<file path="config.mk">
export PLATFORM = ihp-sg13g2
export DESIGN_NAME = regn_wb_ctrl
export DESIGN_NICKNAME = d
export VERILOG_FILES = /design/src/rtl/regn_pkg.sv /design/src/rtl/wb_fifo2.sv /design/src/rtl/regn_wb_ctrl.sv
export SDC_FILE = /design/constraint.sdc
export NUM_CORES = 1
export LEC_CHECK = 0
export BUFFER_PORTS_ARGS = -buffer_cell sg13g2_buf_2
export CAP_MARGIN = 10
export CORE_AREA = 30 30 183 186
export CTS_CLUSTER_DIAMETER = 30
export DETAILED_ROUTE_END_ITERATION = 8
export DIE_AREA = 0 0 213 216
export PLACE_DENSITY_LB_ADDON = 0.08
export SLEW_MARGIN = 0
export SYNTH_ARGS = -nofsm -noshare
export SYNTH_HDL_FRONTEND = slang
export SYNTH_SLANG_ARGS = --single-unit
export TNS_END_PERCENT = 1
</file>
<file path="constraint.sdc">
create_clock -name clk -period 1 [get_ports clk]
set_input_delay 0.15 -clock clk [delete_from_list [all_inputs] [get_ports clk]]
set_output_delay 0.15 -clock clk [all_outputs]
set_load 0.05 [all_outputs]
</file>
<file path="src/rtl/regn_pkg.sv">
// Shared widths and FSM encoding for the register-file write-back controller.
package regn_pkg;

    localparam int XLEN  = 32;
    localparam int NREGS = 32;
    localparam int RD_W  = $clog2(NREGS);

    typedef enum logic [1:0] {
        IDLE  = 2'd0,
        DRAIN = 2'd1,
        CLEAR = 2'd2
    } state_t;

endpackage

</file>
<file path="src/rtl/wb_fifo2.sv">
// Two-entry in-order FIFO holding {rd, data} write-back results.
module wb_fifo2 #(
    parameter int W = 37
) (
    input  logic         clk,
    input  logic         reset,
    input  logic         push,
    input  logic         pop,
    input  logic [W-1:0] din,
    output logic [W-1:0] dout,
    output logic         full,
    output logic         empty
);

    logic [W-1:0] mem [2];
    logic         wr_ptr;
    logic         rd_ptr;
    logic [1:0]   count;
    logic         do_push;
    logic         do_pop;

    // A push into a full FIFO is only legal when the head leaves on the same edge.
    assign do_push = push && (!full || pop);
    assign do_pop  = pop && !empty;
    assign full    = (count == 2'd2);
    assign empty   = (count == 2'd0);
    assign dout    = mem[rd_ptr];

    always_ff @(posedge clk) begin
        if (!reset) begin
            wr_ptr <= 1'b0;
            rd_ptr <= 1'b0;
            count  <= 2'd0;
        end else begin
            if (do_push) begin
                mem[wr_ptr] <= din;
                wr_ptr      <= ~wr_ptr;
            end
            if (do_pop) begin
                rd_ptr <= ~rd_ptr;
            end
            count <= count + 2'(do_push) - 2'(do_pop);
        end
    end

endmodule

</file>
<file path="src/rtl/regn_wb_ctrl.sv">
// Write-back controller: queues results, drives one-hot register writes, and
// runs a drain-then-clear sequence that zeroes x1..x(NREGS-1).
module regn_wb_ctrl
    import regn_pkg::*;
#(
    parameter int XLEN  = regn_pkg::XLEN,
    parameter int NREGS = regn_pkg::NREGS
) (
    input  logic                     clk,
    input  logic                     reset,
    // A result transfers on every rising edge where wb_valid && wb_ready.
    input  logic                     wb_valid,
    output logic                     wb_ready,
    input  logic [$clog2(NREGS)-1:0] wb_rd,
    input  logic [XLEN-1:0]          wb_data,
    input  logic                     clr_req,
    output logic                     clr_busy,
    output logic [XLEN-1:0]          rf_din,
    output logic [NREGS-1:0]         rf_enable,
    output logic [NREGS-1:0]         rf_reset,
    output state_t                   dbg_state
);

    localparam int RDW = $clog2(NREGS);
    localparam int FW  = RDW + XLEN;
    localparam logic [NREGS-1:0] ONE      = NREGS'(1);
    localparam logic [RDW-1:0]   CNT_LAST = RDW'(NREGS - 1);
    localparam logic [RDW-1:0]   CNT_FIRST = RDW'(1);

    state_t         state;
    state_t         state_nxt;
    logic [RDW-1:0] cnt;
    logic           fifo_full;
    logic           fifo_empty;
    logic           push;
    logic           pop;
    logic [FW-1:0]  head;
    logic [RDW-1:0] head_rd;
    logic [XLEN-1:0] head_data;

    wb_fifo2 #(.W(FW)) u_fifo (
        .clk   (clk),
        .reset (reset),
        .push  (push),
        .pop   (pop),
        .din   ({wb_rd, wb_data}),
        .dout  (head),
        .full  (fifo_full),
        .empty (fifo_empty)
    );

    assign head_rd   = head[FW-1 -: RDW];
    assign head_data = head[XLEN-1:0];

    assign wb_ready  = reset && (state == IDLE) && !fifo_full;
    assign push      = wb_valid && wb_ready;
    // Popping stops during CLEAR so no write can collide with a register clear.
    assign pop       = !fifo_empty && (state != CLEAR);
    assign clr_busy  = reset && (state != IDLE);
    assign dbg_state = state;

    always_comb begin
        rf_reset = ONE;
        if (!reset) begin
            rf_reset = '1;
        end else if (state == CLEAR) begin
            rf_reset = (ONE << cnt) | ONE;
        end
    end

    always_comb begin
        state_nxt = state;
        case (state)
            IDLE:    if (clr_req) state_nxt = DRAIN;
            DRAIN:   if (fifo_empty) state_nxt = CLEAR;
            CLEAR:   if (cnt == CNT_LAST) state_nxt = IDLE;
            default: state_nxt = IDLE;
        endcase
    end

    always_ff @(posedge clk) begin
        if (!reset) begin
            state <= IDLE;
            cnt   <= CNT_FIRST;
        end else begin
            state <= state_nxt;
            if (state == CLEAR) begin
                cnt <= (cnt == CNT_LAST) ? CNT_FIRST : cnt + RDW'(1);
            end
        end
    end

    // Registered write stage; x0 is masked out of the enable so it is never written.
    always_ff @(posedge clk) begin
        if (!reset) begin
            rf_enable <= '0;
            rf_din    <= '0;
        end else if (pop) begin
            rf_enable <= (ONE << head_rd) & ~ONE;
            rf_din    <= head_data;
        end else begin
            rf_enable <= '0;
        end
    end

endmodule

</file>
# [Word-level counts from Yosys, hierarchy flattened]
# Memory sizes are Yosys's and may differ from the RTL's. A register that Yosys moved wholly into a read port is not among the register bits.
# Cells that the tools add are included.
[word_totals] ff_bits=75 n_memories=1 in_bits=41 mem_bits_ro=0 ramBits=74 latch_bits=0 output_inout_bits=100 word_cells=51
[op_classes] eq_ne=8 n_bitwise=2 div=0 n_reduce_logical=15 muxes=12 n_shift=2 addsub=3 n_lt_le_gt_ge=0 multipliers=0
[memory_table] name="u_fifo.mem" words=2 width=37 read_ports=1 rd_clocked_by_memory_dff=1 wr=1 line="wb_fifo2.sv:15" rtl="logic [W-1:0] mem [2];"
[op_table] op="$mux 32" n=2
[op_table] op="$shl 1x5->32 const A" n=2
[op_table] op="$logic_and 1x1->1" n=7
[op_table] op="$mux 2" n=3
[op_table] op="$pmux 2 s3" n=1
[op_table] op="$add 5x1->5 const B" n=1
[op_table] op="$eq 5x5->1 const B" n=1
[op_table] op="$mux 1" n=5
[op_table] op="$mux 5" n=1
[op_table] op="$eq 2x2->1 const B" n=2
[op_table] op="$logic_not 2->1" n=2
[op_table] op="$ne 2x1->1 const B" n=2
[op_table] op="$ne 2x2->1 const B" n=2
[op_table] op="$reduce_and 3->1" n=1
[op_table] op="$add 2x1->2" n=1
[op_table] op="$eq 2x1->1 const B" n=1
[op_table] op="$logic_not 1->1" n=2
[op_table] op="$not 1->1" n=2
[op_table] op="$reduce_and 2->1" n=1
[op_table] op="$reduce_bool 2->1" n=1
[op_table] op="$sub 2x1->2" n=1
[op_table] op="$logic_or 1x1->1" n=1

# [Logic depth before layout (Yosys ltp)]
# Gate-level depths: netlist of the first run.
[logic_depth] word_depth=8 ltp_mapped=6 ltp_nobuf=3

# [By module]
# From an unflattened synthesis of the first run, not the netlist that was laid out.
[unflattened] hier_cells=564 hier_area_um2=12254.5
[modules_own_cells] module="wb_fifo2" cells_per_inst=231 n_inst=1 area_per_inst_um2=6459.3 seq_area_each_um2=3870.1
[modules_own_cells] module="regn_wb_ctrl" cells_per_inst=333 n_inst=1 area_per_inst_um2=5795.2 seq_area_each_um2=3429.2

# [Worst setup path before layout of the first run]
# OpenSTA, ideal clock, no wires.
[synth_path] path_type="register to output" from="reg state[1], in the netlist dbg_state[1]" to="out rf_reset[15]" t_arrival_ns=1.250 required_ns=0.850 path_slack_ns=-0.400 n_path_buf=1 path_stages_with_launch=5 cell_sequence="dfrbpq_1 buf_2 and2_1 nand4_1 o21ai_1"
[synth_between] elab_chain_cells=3
[synth_lines] item="start: declaration" line="regn_wb_ctrl.sv:30" rtl="state_t state;"
[synth_lines] item="start signal: assignment" line="regn_wb_ctrl.sv:86" rtl="state <= state_nxt;"
[synth_lines] item="$eq 2x2->1" line="regn_wb_ctrl.sv:66" rtl="end else if (state == CLEAR) begin"
[synth_lines] item="$mux 32" line="regn_wb_ctrl.sv:66"
[synth_lines] item="$mux 32" line="regn_wb_ctrl.sv:64" rtl="if (!reset) begin"
[synth_lines] item="end: declaration" line="regn_wb_ctrl.sv:20" rtl="output logic [NREGS-1:0] rf_reset,"
# No other way between the ends.

# [Worst setup path in the final report of the first run]
[layout_path] from="reg state[0], in the netlist dbg_state[0]" to="out rf_reset[31]"
# The elaborated chain is that of the path after synthesis.

==> results of run 1 <==
## sequential cells by signal, summed over array words and instances (netlist names), named ones only
register       cells
u_fifo.mem        74
rf_enable         31
rf_din            32
cnt                5
u_fifo.wr_ptr      1
u_fifo.count       2
u_fifo.rd_ptr      1
dbg_state          2
## cells by family (layout without fill, tap and decap cells)
group                     count (synthesis)  count (layout)  share of synthesized area, %
muxes                                   111             111                          15.9
buffers and inverters                    71             355                          6.88
other                                     2             151                         0.115
and+or+nand+nor                         166             166                          13.0
AOI/OAI and AO/OA                        87              87                          6.41
DFF                                     149             149                          57.6
xor gates and xnor gates                  1               1                         0.115
## synthesized netlist by cell type, drive strengths merged (8+ instances only)
master  number
nor2b       14
o21ai       36
mux2       111
inv         12
nor3        84
a21oi       40
a22oi        9
nor2        15
buf         59
nand4        8
nand2       11
dfrbpq     149
nor4        12
## through the flow
stage                     area [um2]  total power [mW]  cells  hold slack [ns]
after floorplan                13800              12.4    736            0.275
after global placement         15400              13.2    916            0.282
after detailed placement       15400              13.4    918            0.283
after CTS                      17900              20.4   1017           0.0665
after global routing           18100              21.1   1020           0.0765
final                          18100              20.4   1020           0.0872
## cells in the final DEF (no fill, tap or decap), drive strengths merged, types with 3 or more instances in the layout
master,netlist,final
nor2b,14,14
nand4,8,8
nand3,3,3
and2,7,7
a22oi,9,9
nor2,15,15
inv,12,23
dfrbpq,149,149
nor3,84,84
dlygate4sd3,0,38
a21oi,40,40
nor4,12,12
tiehi,1,150
buf,59,294
nand2b,4,4
nand3b,3,3
o21ai,36,36
mux2,111,111
nand2,11,11
## power by group through the flow
stage	sequential (mW)	clock [mW]	combinational, mW
3_3_place_gp	10.3	0	2.96
2_1_floorplan	10.4	0	1.98
6_report	10.3	6.82	3.30
5_1_grt	10.4	7.17	3.56
3_5_place_dp	10.3	0	3.04
4_1_cts	10.3	6.89	3.24
## what timing repair did
action                                  CTS  global route
endpoints found under the setup margin   98           167
pin swaps                                13            11
resized for setup                        60            26
hold buffers                             38             0
setup buffers                             1             3
hold endpoints to repair                 75             0
## critical path, cell delays in order (launching register included)
cell and delay, ns:
sg13g2_dfrbpq_2 0.18, sg13g2_buf_4 0.08, sg13g2_nor2b_2 0.09, sg13g2_nand4_1 0.20
sg13g2_o21ai_1 0.15, sg13g2_buf_4 0.17
## area by class of cell
class	instances	area [um2]
inverter	12	67.1
fill	935	5540
tie	151	1100
sequential	149	7310
timing repair buffer	283	3450
clock inverter	11	59.9
clock buffer	49	1500
multi-input combinational	365	4620
## per-layer routing
layer,vias up,global-route usage [%],wire [um]
Metal1,2916,-,-
Metal2,2555,19.2,14700
Metal3,99,12.2,11800
Metal4,0,0,412
Metal5,-,0,0
## how the worst max path moves through the flow
stage,endpoint,slack (ns),cells after the start
4_1_cts,rf_reset[21],-0.40,6
5_1_grt,rf_reset[30],-0.48,6
3_3_place_gp,rf_din[6]$_SDFFE_PN0P_,-0.03,5
2_1_floorplan,rf_reset[15],-0.25,4
3_5_place_dp,rf_din[5]$_SDFFE_PN0P_,-0.06,5
6_report,rf_reset[31],-0.39,5
==> impl_metrics.yaml, run 1 <==
status:
  run_status: "complete, but fails checks"
  violations: "max-fanout violations, negative setup slack"
worst_setup_path:
  timing.critical_path.to_type: "output port"
  required_ns: 0.85
  r2r-end: "rf_enable[1]$_SDFF_PP0_"
  critPathArrivalTime_ns: 1.24
  critPathKind: "register to output port"
  critical_path.startpoint: "dbg_state[0]$_SDFFE_PN0P_"
  r2r-start: "dbg_state[0]$_SDFFE_PN0P_"
  worstPathMaxFanout: 4
  timing.critical_path.from_type: "register"
  r2r.worst_path.cells: 7
  timing.reg2reg.setup_slack_ns: -0.09
logic_synthesis:
  ys_types: 33
  yosys_warnings: 1
  netlist_area_pre_place_um2: 12700
  most_used_flip_flop_cell_after_synthesis: "sg13g2_dfrbpq_1"
  syn_avg_cell_area_um2: 21.6
  top_cell_type_by_total_area_after_synthesis: "sg13g2_dfrbpq_1"
  ys_ff_latch: 149
  netlist.area_leader.share_pct: 57.6
  synth.area.top_cells: "sg13g2_dfrbpq_1 (58%), sg13g2_mux2_1 (16%), sg13g2_nor3_1 (6.0%), sg13g2_a21oi_1 (2.9%), sg13g2_o21ai_1 (2.6%)"
  syn_inst: 587
  synth.yosys.seq_area_share_pct: 57.6
run:
  cap_viol_max_count: 0
cells_and_area:
  drive_gt1_share_pct: 29.0
  finish.utilization_pct: 76.6
  num-nets-final: 1052
  flow.area_growth_from_synthesis_pct: 43.0
  diodes: 0
place:
  hpwl_um: 20400
  post-place-ws_ns: -0.0617
  weighted_congestion_at_the_end_of_routability_driven_global_placement: 0.579
  placement.io_buffers: 138
sta:
  timing.max_slew.rel_slack_pct: 91.6
  grt_setup_unrepaired: "yes"
  final.setup.tns_ns: -16.25
  fmaxAchievable_ghz: 0.719
  tightest_slew_ns: 0.211
  finClkSkew_ns: 0.00618
  setup_viol_count_final: 131
  finalWorstSetupSlack_ns: -0.391
  final.min_clock_period_ns: 1.39
  finalHoldViolations: 0
  fanout_violations: 1
  maxSlewViolCount: 0
  final_min_period_over_clock_period_pct: 139
min_path:
  hold_path_startpoint: "wb_valid"
  worst_hold_path_type: "primary input to register"
  sink_of_the_worst_hold_path: "u_fifo.wr_ptr$_SDFFE_PN0P_"
  min_delay_path_depth: 3
power_and_ir_drop:
  p_per_area_nw_per_um2: 1130
  internal_power_mw: 16.2
  p_clk_share_pct: 33.5
  seq_power_share_pct: 50.3
  combinationalPowerShare_pct: 16.2
  power_switching_mw: 4.16
  p_leak_nw: 510
  power.switching_fraction_pct: 20.4
  worst_ir_drop_vdd_uv: 10600
route:
  post_detailed_route_drc_marker_count: 0
  detailedRoute.firstIterationViolations: 284
  drt-wirelength-per-cell_um: 26.4
  routed-via-count: 5570
  postRouteAntennaNets: 0
  routed_wire_length_um: 26900
  drt-pass1-iter-count: 4
  drt-vias-per-instance: 5.46
die:
  well_tap_count: 0
  fp.dieArea_um2: 46000
  initial_utilization_pct: 53.6
  row_count: 41
  boundaryPins: 141
  core_region_area_um2: 23700
  die_height_um: 216
  die-width_um: 213
global_route:
  first_pass_grt_wire_length_um: 41200
  global_route.usage.total_pct: 7.68
  grt_max_degree: 17
  first_global_vias: 5903
  grt_antenna_before_repair: 0
  grt.overflow.total: 0
cts:
  clock_sinks: 149
  ctsLongestPathBuffers: 3
  tritoncts.num_buffers: 49
  path_clk_slew_ns: 0.02
  cts-htree-levels: 5
  clock_tree.root_cell: "sg13g2_buf_8"
  clock_tree_from_tritoncts: "built"
  clk_latency_ns: 0.37
Note: power is estimated with default switching activity, not from simulation.
==> inputs of run 2 (changes only) <==
--- a/config.mk
+++ b/config.mk
@@ -7,11 +7,12 @@
 export LEC_CHECK = 0
 export BUFFER_PORTS_ARGS = -buffer_cell sg13g2_buf_2
 export CAP_MARGIN = 10
-export CORE_AREA = 30 30 183 186
+export CORE_AREA = 30 30 167 204
 export CTS_CLUSTER_DIAMETER = 30
 export DETAILED_ROUTE_END_ITERATION = 8
-export DIE_AREA = 0 0 213 216
+export DIE_AREA = 0 0 197 234
 export PLACE_DENSITY_LB_ADDON = 0.08
+export SKIP_CTS_REPAIR_TIMING = 1
 export SLEW_MARGIN = 0
 export SYNTH_ARGS = -nofsm -noshare
 export SYNTH_HDL_FRONTEND = slang
==> run 2 against run 1 <==
Compared with the run above: the run still ends with max-fanout violations, negative setup slack unresolved; count of clock-buffer cells in the layout is 1 higher; critical path depth is 1 lower; die area grew 0.20%; utilization decreased by 0.25 points; clock skew about the same; first-iteration DRC count down 28%; final cell count fell by 0.49%; routed wire length shrank 1.6%; worst hold slack worse by 0.017 ns; largest cell class unchanged.
==> impl_metrics.yaml, run 2 (synthesis gave the netlist of run 1 again) <==
status:
  run_status: "complete, but fails checks"
  violations: "max-fanout violations, negative setup slack"
cts:
  clk_latency_ns: 0.36
  cts-htree-levels: 5
  tritoncts.num_buffers: 49
  clock_tree_from_tritoncts: "built"
  clock_tree.root_cell: "sg13g2_buf_8"
  clock_sinks: 149
  ctsLongestPathBuffers: 3
  path_clk_slew_ns: 0.02
die:
  fp.dieArea_um2: 46100
  boundaryPins: 141
  initial_utilization_pct: 54.6
  row_count: 45
  die-width_um: 197
  die_height_um: 234
  well_tap_count: 0
  core_region_area_um2: 23200
sta:
  finClkSkew_ns: 0.00569
  final.setup.tns_ns: -16.15
  final_min_period_over_clock_period_pct: 138
  fanout_violations: 1
  final.min_clock_period_ns: 1.38
  setup_viol_count_final: 155
  fmaxAchievable_ghz: 0.724
  grt_setup_unrepaired: "yes"
  timing.max_slew.rel_slack_pct: 89.8
  tightest_slew_ns: 0.255
  finalWorstSetupSlack_ns: -0.381
  holdWs_ns: 0.0706
  maxSlewViolCount: 0
  finalHoldViolations: 0
global_route:
  first_global_vias: 5790
  global_route.usage.total_pct: 7.38
  grt.overflow.total: 0
  grt_max_degree: 17
  first_pass_grt_wire_length_um: 39300
  grt_antenna_before_repair: 0
cells_and_area:
  max_flop_register: "u_fifo.mem"
  flow.area_growth_from_synthesis_pct: 39.7
  num-nets-final: 1046
  diodes: 0
  largest_register_ffs: 74
  highest_count_cells_in_the_layout_ignoring_fill_and_taps: "sg13g2_tiehi (150), sg13g2_dfrbpq_1 (143), sg13g2_buf_2 (134)"
  drive_gt1_share_pct: 27.1
  mostFrequentLayoutCell: "sg13g2_tiehi"
  largest_registers: "u_fifo.mem: 74 flops, rf_din: 32 flops, rf_enable: 31 flops"
  final_cell_area_um2: 17700
worst_setup_path:
  critical_path.slowest_cell: "sg13g2_dfrbpq_2"
  r2r-start: "dbg_state[0]$_SDFFE_PN0P_"
  critPathArrivalTime_ns: 1.23
  required_ns: 0.85
  path_cells: "and2_1 > nand4_1 > o21ai_1 > buf_4"
  timing.reg2reg.setup_slack_ns: -0.09
  timing.critical_path.to_type: "output port"
  critPathKind: "register to output port"
  r2r-end: "rf_din[7]$_SDFFE_PN0P_"
  r2r.worst_path.cells: 6
  worst_path_largest_cell_delay_ns: 0.23
  worstPathMaxFanout: 8
  timing.critical_path.from_type: "register"
place:
  placement.io_buffers: 138
  hpwl_um: 20200
  weighted_congestion_at_the_end_of_routability_driven_global_placement: 0.597
  placedInstanceArea_um2: 15300
route:
  postRouteAntennaNets: 0
  drt-wirelength-per-cell_um: 26.1
  detailedRoute.firstIterationViolations: 205
  routed_wire_length_um: 26500
  post_detailed_route_drc_marker_count: 0
  drt-vias-per-instance: 5.41
  drt-pass1-iter-count: 4
  routed-via-count: 5491
min_path:
  hold_path_startpoint: "reset"
  sink_of_the_worst_hold_path: "u_fifo.count[1]$_SDFF_PN0_"
  worst_hold_path_type: "primary input to register"
  min_delay_path_depth: 4
run:
  cap_viol_max_count: 0
power_and_ir_drop:
  worst_ir_drop_vdd_uv: 12900
  p_leak_nw: 501
  p_per_area_nw_per_um2: 1140
[run 2: final cells by class]
class                      count  area, um2
clock inverter                11       59.9
inverter                      12       65.3
fill                         903       5490
multi-input combinational    365       4520
clock buffer                  50       1510
tie                          151       1100
timing repair buffer         277       3140
sequential                   149       7310
[run 2: layer usage]
layer	track usage (%)	vias up	routed length, um
Metal5	0	-	0
Metal4	0.0862	0	397
Metal3	12.2	73	11700
Metal2	17.9	2520	14400
Metal1	-	2898	-
[run 2: power breakdown]
part	internal [mW]	switching [mW]
registers	9.77	0.480
logic	1.55	1.55
clock network	4.78	2.03
total	16.1	4.07
[run 2: metrics by stage]
stage               setup slack [ns]  util, %  total power, mW  std cells
finish                        -0.381     76.3             20.2       1015
global route                  -0.510     76.3             20.9       1015
CTS                           -0.432     72.5             20.1        973
detailed placement           -0.0583     65.8             13.2        912
global placement             -0.0272     65.8             13.1        912
floorplan                     -0.248        -             12.4        736
[run 2: how the worst max path moves through the flow]
stage | to | from | slack [ns]
global placement | rf_reset[4] | reset | -0.03
floorplan | rf_reset[15] | dbg_state[1]$_SDFFE_PN0P_ | -0.25
finish | rf_reset[31] | dbg_state[1]$_SDFFE_PN0P_ | -0.38
global route | rf_reset[31] | dbg_state[1]$_SDFFE_PN0P_ | -0.51
detailed placement | rf_reset[23] | reset | -0.06
CTS | rf_reset[3] | dbg_state[1]$_SDFFE_PN0P_ | -0.43
[run 2: critical path: cells and delay by family, from the launching register on]
kind                   cells  cell delay [ns]
AOI/OAI and AO/OA          1             0.17
and+or+nand+nor            2             0.30
buffers and inverters      1             0.17
DFF                        1             0.23
==> inputs of run 3 (changes only) <==
--- a/config.mk
+++ b/config.mk
@@ -11,7 +11,7 @@
 export CTS_CLUSTER_DIAMETER = 30
 export DETAILED_ROUTE_END_ITERATION = 8
 export DIE_AREA = 0 0 197 234
-export PLACE_DENSITY_LB_ADDON = 0.08
+export PLACE_DENSITY_LB_ADDON = 0.12
 export SKIP_CTS_REPAIR_TIMING = 1
 export SLEW_MARGIN = 0
 export SYNTH_ARGS = -nofsm -noshare
==> run 3 against run 2 <==
Compared with the run above: the run still ends with max-fanout violations, negative setup slack unresolved; routed wire length grew 3.4%; count of clock-buffer cells in the layout shrank 1; worst hold slack lost 0.036 ns; cell area grew 1.4%; power grew 0.79%; critical path type unchanged.
==> impl_metrics.yaml, run 3 (synthesis gave the netlist of run 1 again) <==
status:
  run_status: "complete, but fails checks"
  violations: "max-fanout violations, negative setup slack"
sta:
  finClkSkew_ns: 0.00996
  finalWorstSetupSlack_ns: -0.450
  tightest_slew_ns: 0.219
  maxSlewViolCount: 0
  fmaxAchievable_ghz: 0.690
  setup_viol_count_final: 53
  final.min_clock_period_ns: 1.45
  finalHoldViolations: 0
  grt_setup_unrepaired: "yes"
  fanout_violations: 1
  timing.max_slew.rel_slack_pct: 91.3
  final.setup.tns_ns: -11.28
  final_min_period_over_clock_period_pct: 145
route:
  routed-via-count: 5567
  drt-vias-per-instance: 5.51
  postRouteAntennaNets: 0
  routed_wire_length_um: 27400
  metal3_length_um: 11700
  drt-pass1-iter-count: 4
  detailedRoute.firstIterationViolations: 197
  route.metal4.wl_um: 684
  post_detailed_route_drc_marker_count: 0
  detail_route.wirelength.metal2_um: 15000
  drt-wirelength-per-cell_um: 27.1
cells_and_area:
  mostFrequentLayoutCell: "sg13g2_tiehi"
  final_cell_count_no_fill: 1010
  largest_register_ffs: 74
  num-nets-final: 1042
  diodes: 0
  seq_area_um2: 7310
  num-fill-cells: 907
  finish.utilization_pct: 77.4
  final_cell_area_um2: 18000
  multi_input_comb_area_um2: 4550
  max_flop_register: "u_fifo.mem"
  drive_gt1_share_pct: 28.4
  flow.area_growth_from_synthesis_pct: 41.7
  highest_count_cells_in_the_layout_ignoring_fill_and_taps: "sg13g2_tiehi (150), sg13g2_dfrbpq_1 (142), sg13g2_buf_2 (126)"
  largest_registers: "u_fifo.mem: 74 flops, rf_din: 32 flops, rf_enable: 31 flops"
worst_setup_path:
  worstPathMaxFanout: 8
  required_ns: 0.85
  timing.critical_path.from_type: "register"
  timing.critical_path.to_type: "output port"
  critPathArrivalTime_ns: 1.30
  critPathKind: "register to output port"
power_and_ir_drop:
  p_clk_share_pct: 33.6
  p_leak_nw: 489
  power_switching_mw: 4.16
  combinationalPowerShare_pct: 15.9
  worst_ir_drop_vdd_uv: 9920
  power.switching_fraction_pct: 20.5
  seq_power_share_pct: 50.6
  p_per_area_nw_per_um2: 1130
  internal_power_mw: 16.2
die:
  die_height_um: 234
  core_region_area_um2: 23200
  initial_utilization_pct: 54.6
  well_tap_count: 0
  boundaryPins: 141
  row_count: 45
  fp.dieArea_um2: 46100
  die-width_um: 197
global_route:
  first_pass_grt_wire_length_um: 40600
  grt.overflow.total: 0
  first_global_vias: 5759
  grt_max_degree: 17
  global_route.usage.total_pct: 7.72
  grt_antenna_before_repair: 0
cts:
  clk_latency_ns: 0.37
  clock_tree_from_tritoncts: "built"
  clock_tree.root_cell: "sg13g2_buf_8"
  cts-htree-levels: 5
  ctsLongestPathBuffers: 3
  tritoncts.num_buffers: 49
  path_clk_slew_ns: 0.03
  clock_sinks: 149
place:
  hpwl_um: 20700
  placedInstanceArea_um2: 15300
  placement.io_buffers: 138
  weighted_congestion_at_the_end_of_routability_driven_global_placement: 0.594
  placed_cells: 910
run:
  cap_viol_max_count: 0
min_path:
  worst_hold_path_type: "primary input to register"
## run 3: cell types whose count changed in the layout (fill, tap and decap cells not counted), moves of 4 or more
cell / before / now
sg13g2_buf_1: 42 / 30
sg13g2_buf_2: 134 / 126
sg13g2_buf_8: 41 / 56
sg13g2_nand2_1: 5 / 9
sg13g2_nand2_2: 6 / 2
sg13g2_nor3_1: 84 / 80
sg13g2_nor3_2: 0 / 4
## run 3: per-layer routing
layer | vias up | GRT usage [%] | share of wire (%)
Metal1 | 2904 | - | -
Metal2 | 2559 | 19.3 | 55
Metal3 | 102 | 12.2 | 43
Metal4 | 2 | 0.249 | 2.5
Metal5 | - | 0 | 0.16
## run 3: area by class of cell
| class | count | area share [%] |
|---|---|---|
| repair buffers | 273 | 18.8 |
| clock buffers | 49 | 8.38 |
| flip-flops and latches | 149 | 40.7 |
| tie cells | 151 | 6.10 |
| clock inverters | 11 | 0.334 |
| inverters | 12 | 0.374 |
| multi-input cells | 365 | 25.3 |
## run 3: final timing paths
path | slack (ns) | endpoint | depth (start not counted) | start
max reg2reg | -0.02 | u_fifo.mem[0][2]$_DFFE_PP_ | 6 | dbg_state[1]$_SDFFE_PN0P_
min | 0.03 | u_fifo.count[1]$_SDFF_PN0_ | 4 | reset
min reg2reg | 0.29 | rf_din[28]$_SDFFE_PN0P_ | 2 | rf_din[28]$_SDFFE_PN0P_
max | -0.45 | rf_reset[15] | 4 | dbg_state[1]$_SDFFE_PN0P_
## run 3: power by group through the flow
stage,sequential (mW),clock [mW],combinational (mW)
after floorplan,10.4,0,1.98
after global routing,10.4,7.19,3.49
after detailed placement,10.3,0,2.96
final,10.3,6.82,3.22
after global placement,10.3,0,2.88
after CTS,10.3,6.89,3.00
## run 3: critical path: stages (launching register included)
cell and delay (ns):
sg13g2_dfrbpq_2 0.23, sg13g2_and2_1 0.12, sg13g2_nand4_1 0.22, sg13g2_o21ai_1 0.19
sg13g2_buf_4 0.18
## run 3: per-stage QoR
| step | power (mW) | setup WS (ns) | hold slack [ns] |
|---|---|---|---|
| 6_report | 20.3 | -0.450 | 0.0346 |
| 3_5_place_dp | 13.3 | -0.0412 | 0.285 |
| 4_1_cts | 20.2 | -0.436 | -0.0403 |
| 3_3_place_gp | 13.2 | 0.00142 | 0.282 |
| 2_1_floorplan | 12.4 | -0.248 | 0.275 |
| 5_1_grt | 21.1 | -0.507 | 0.0314 |
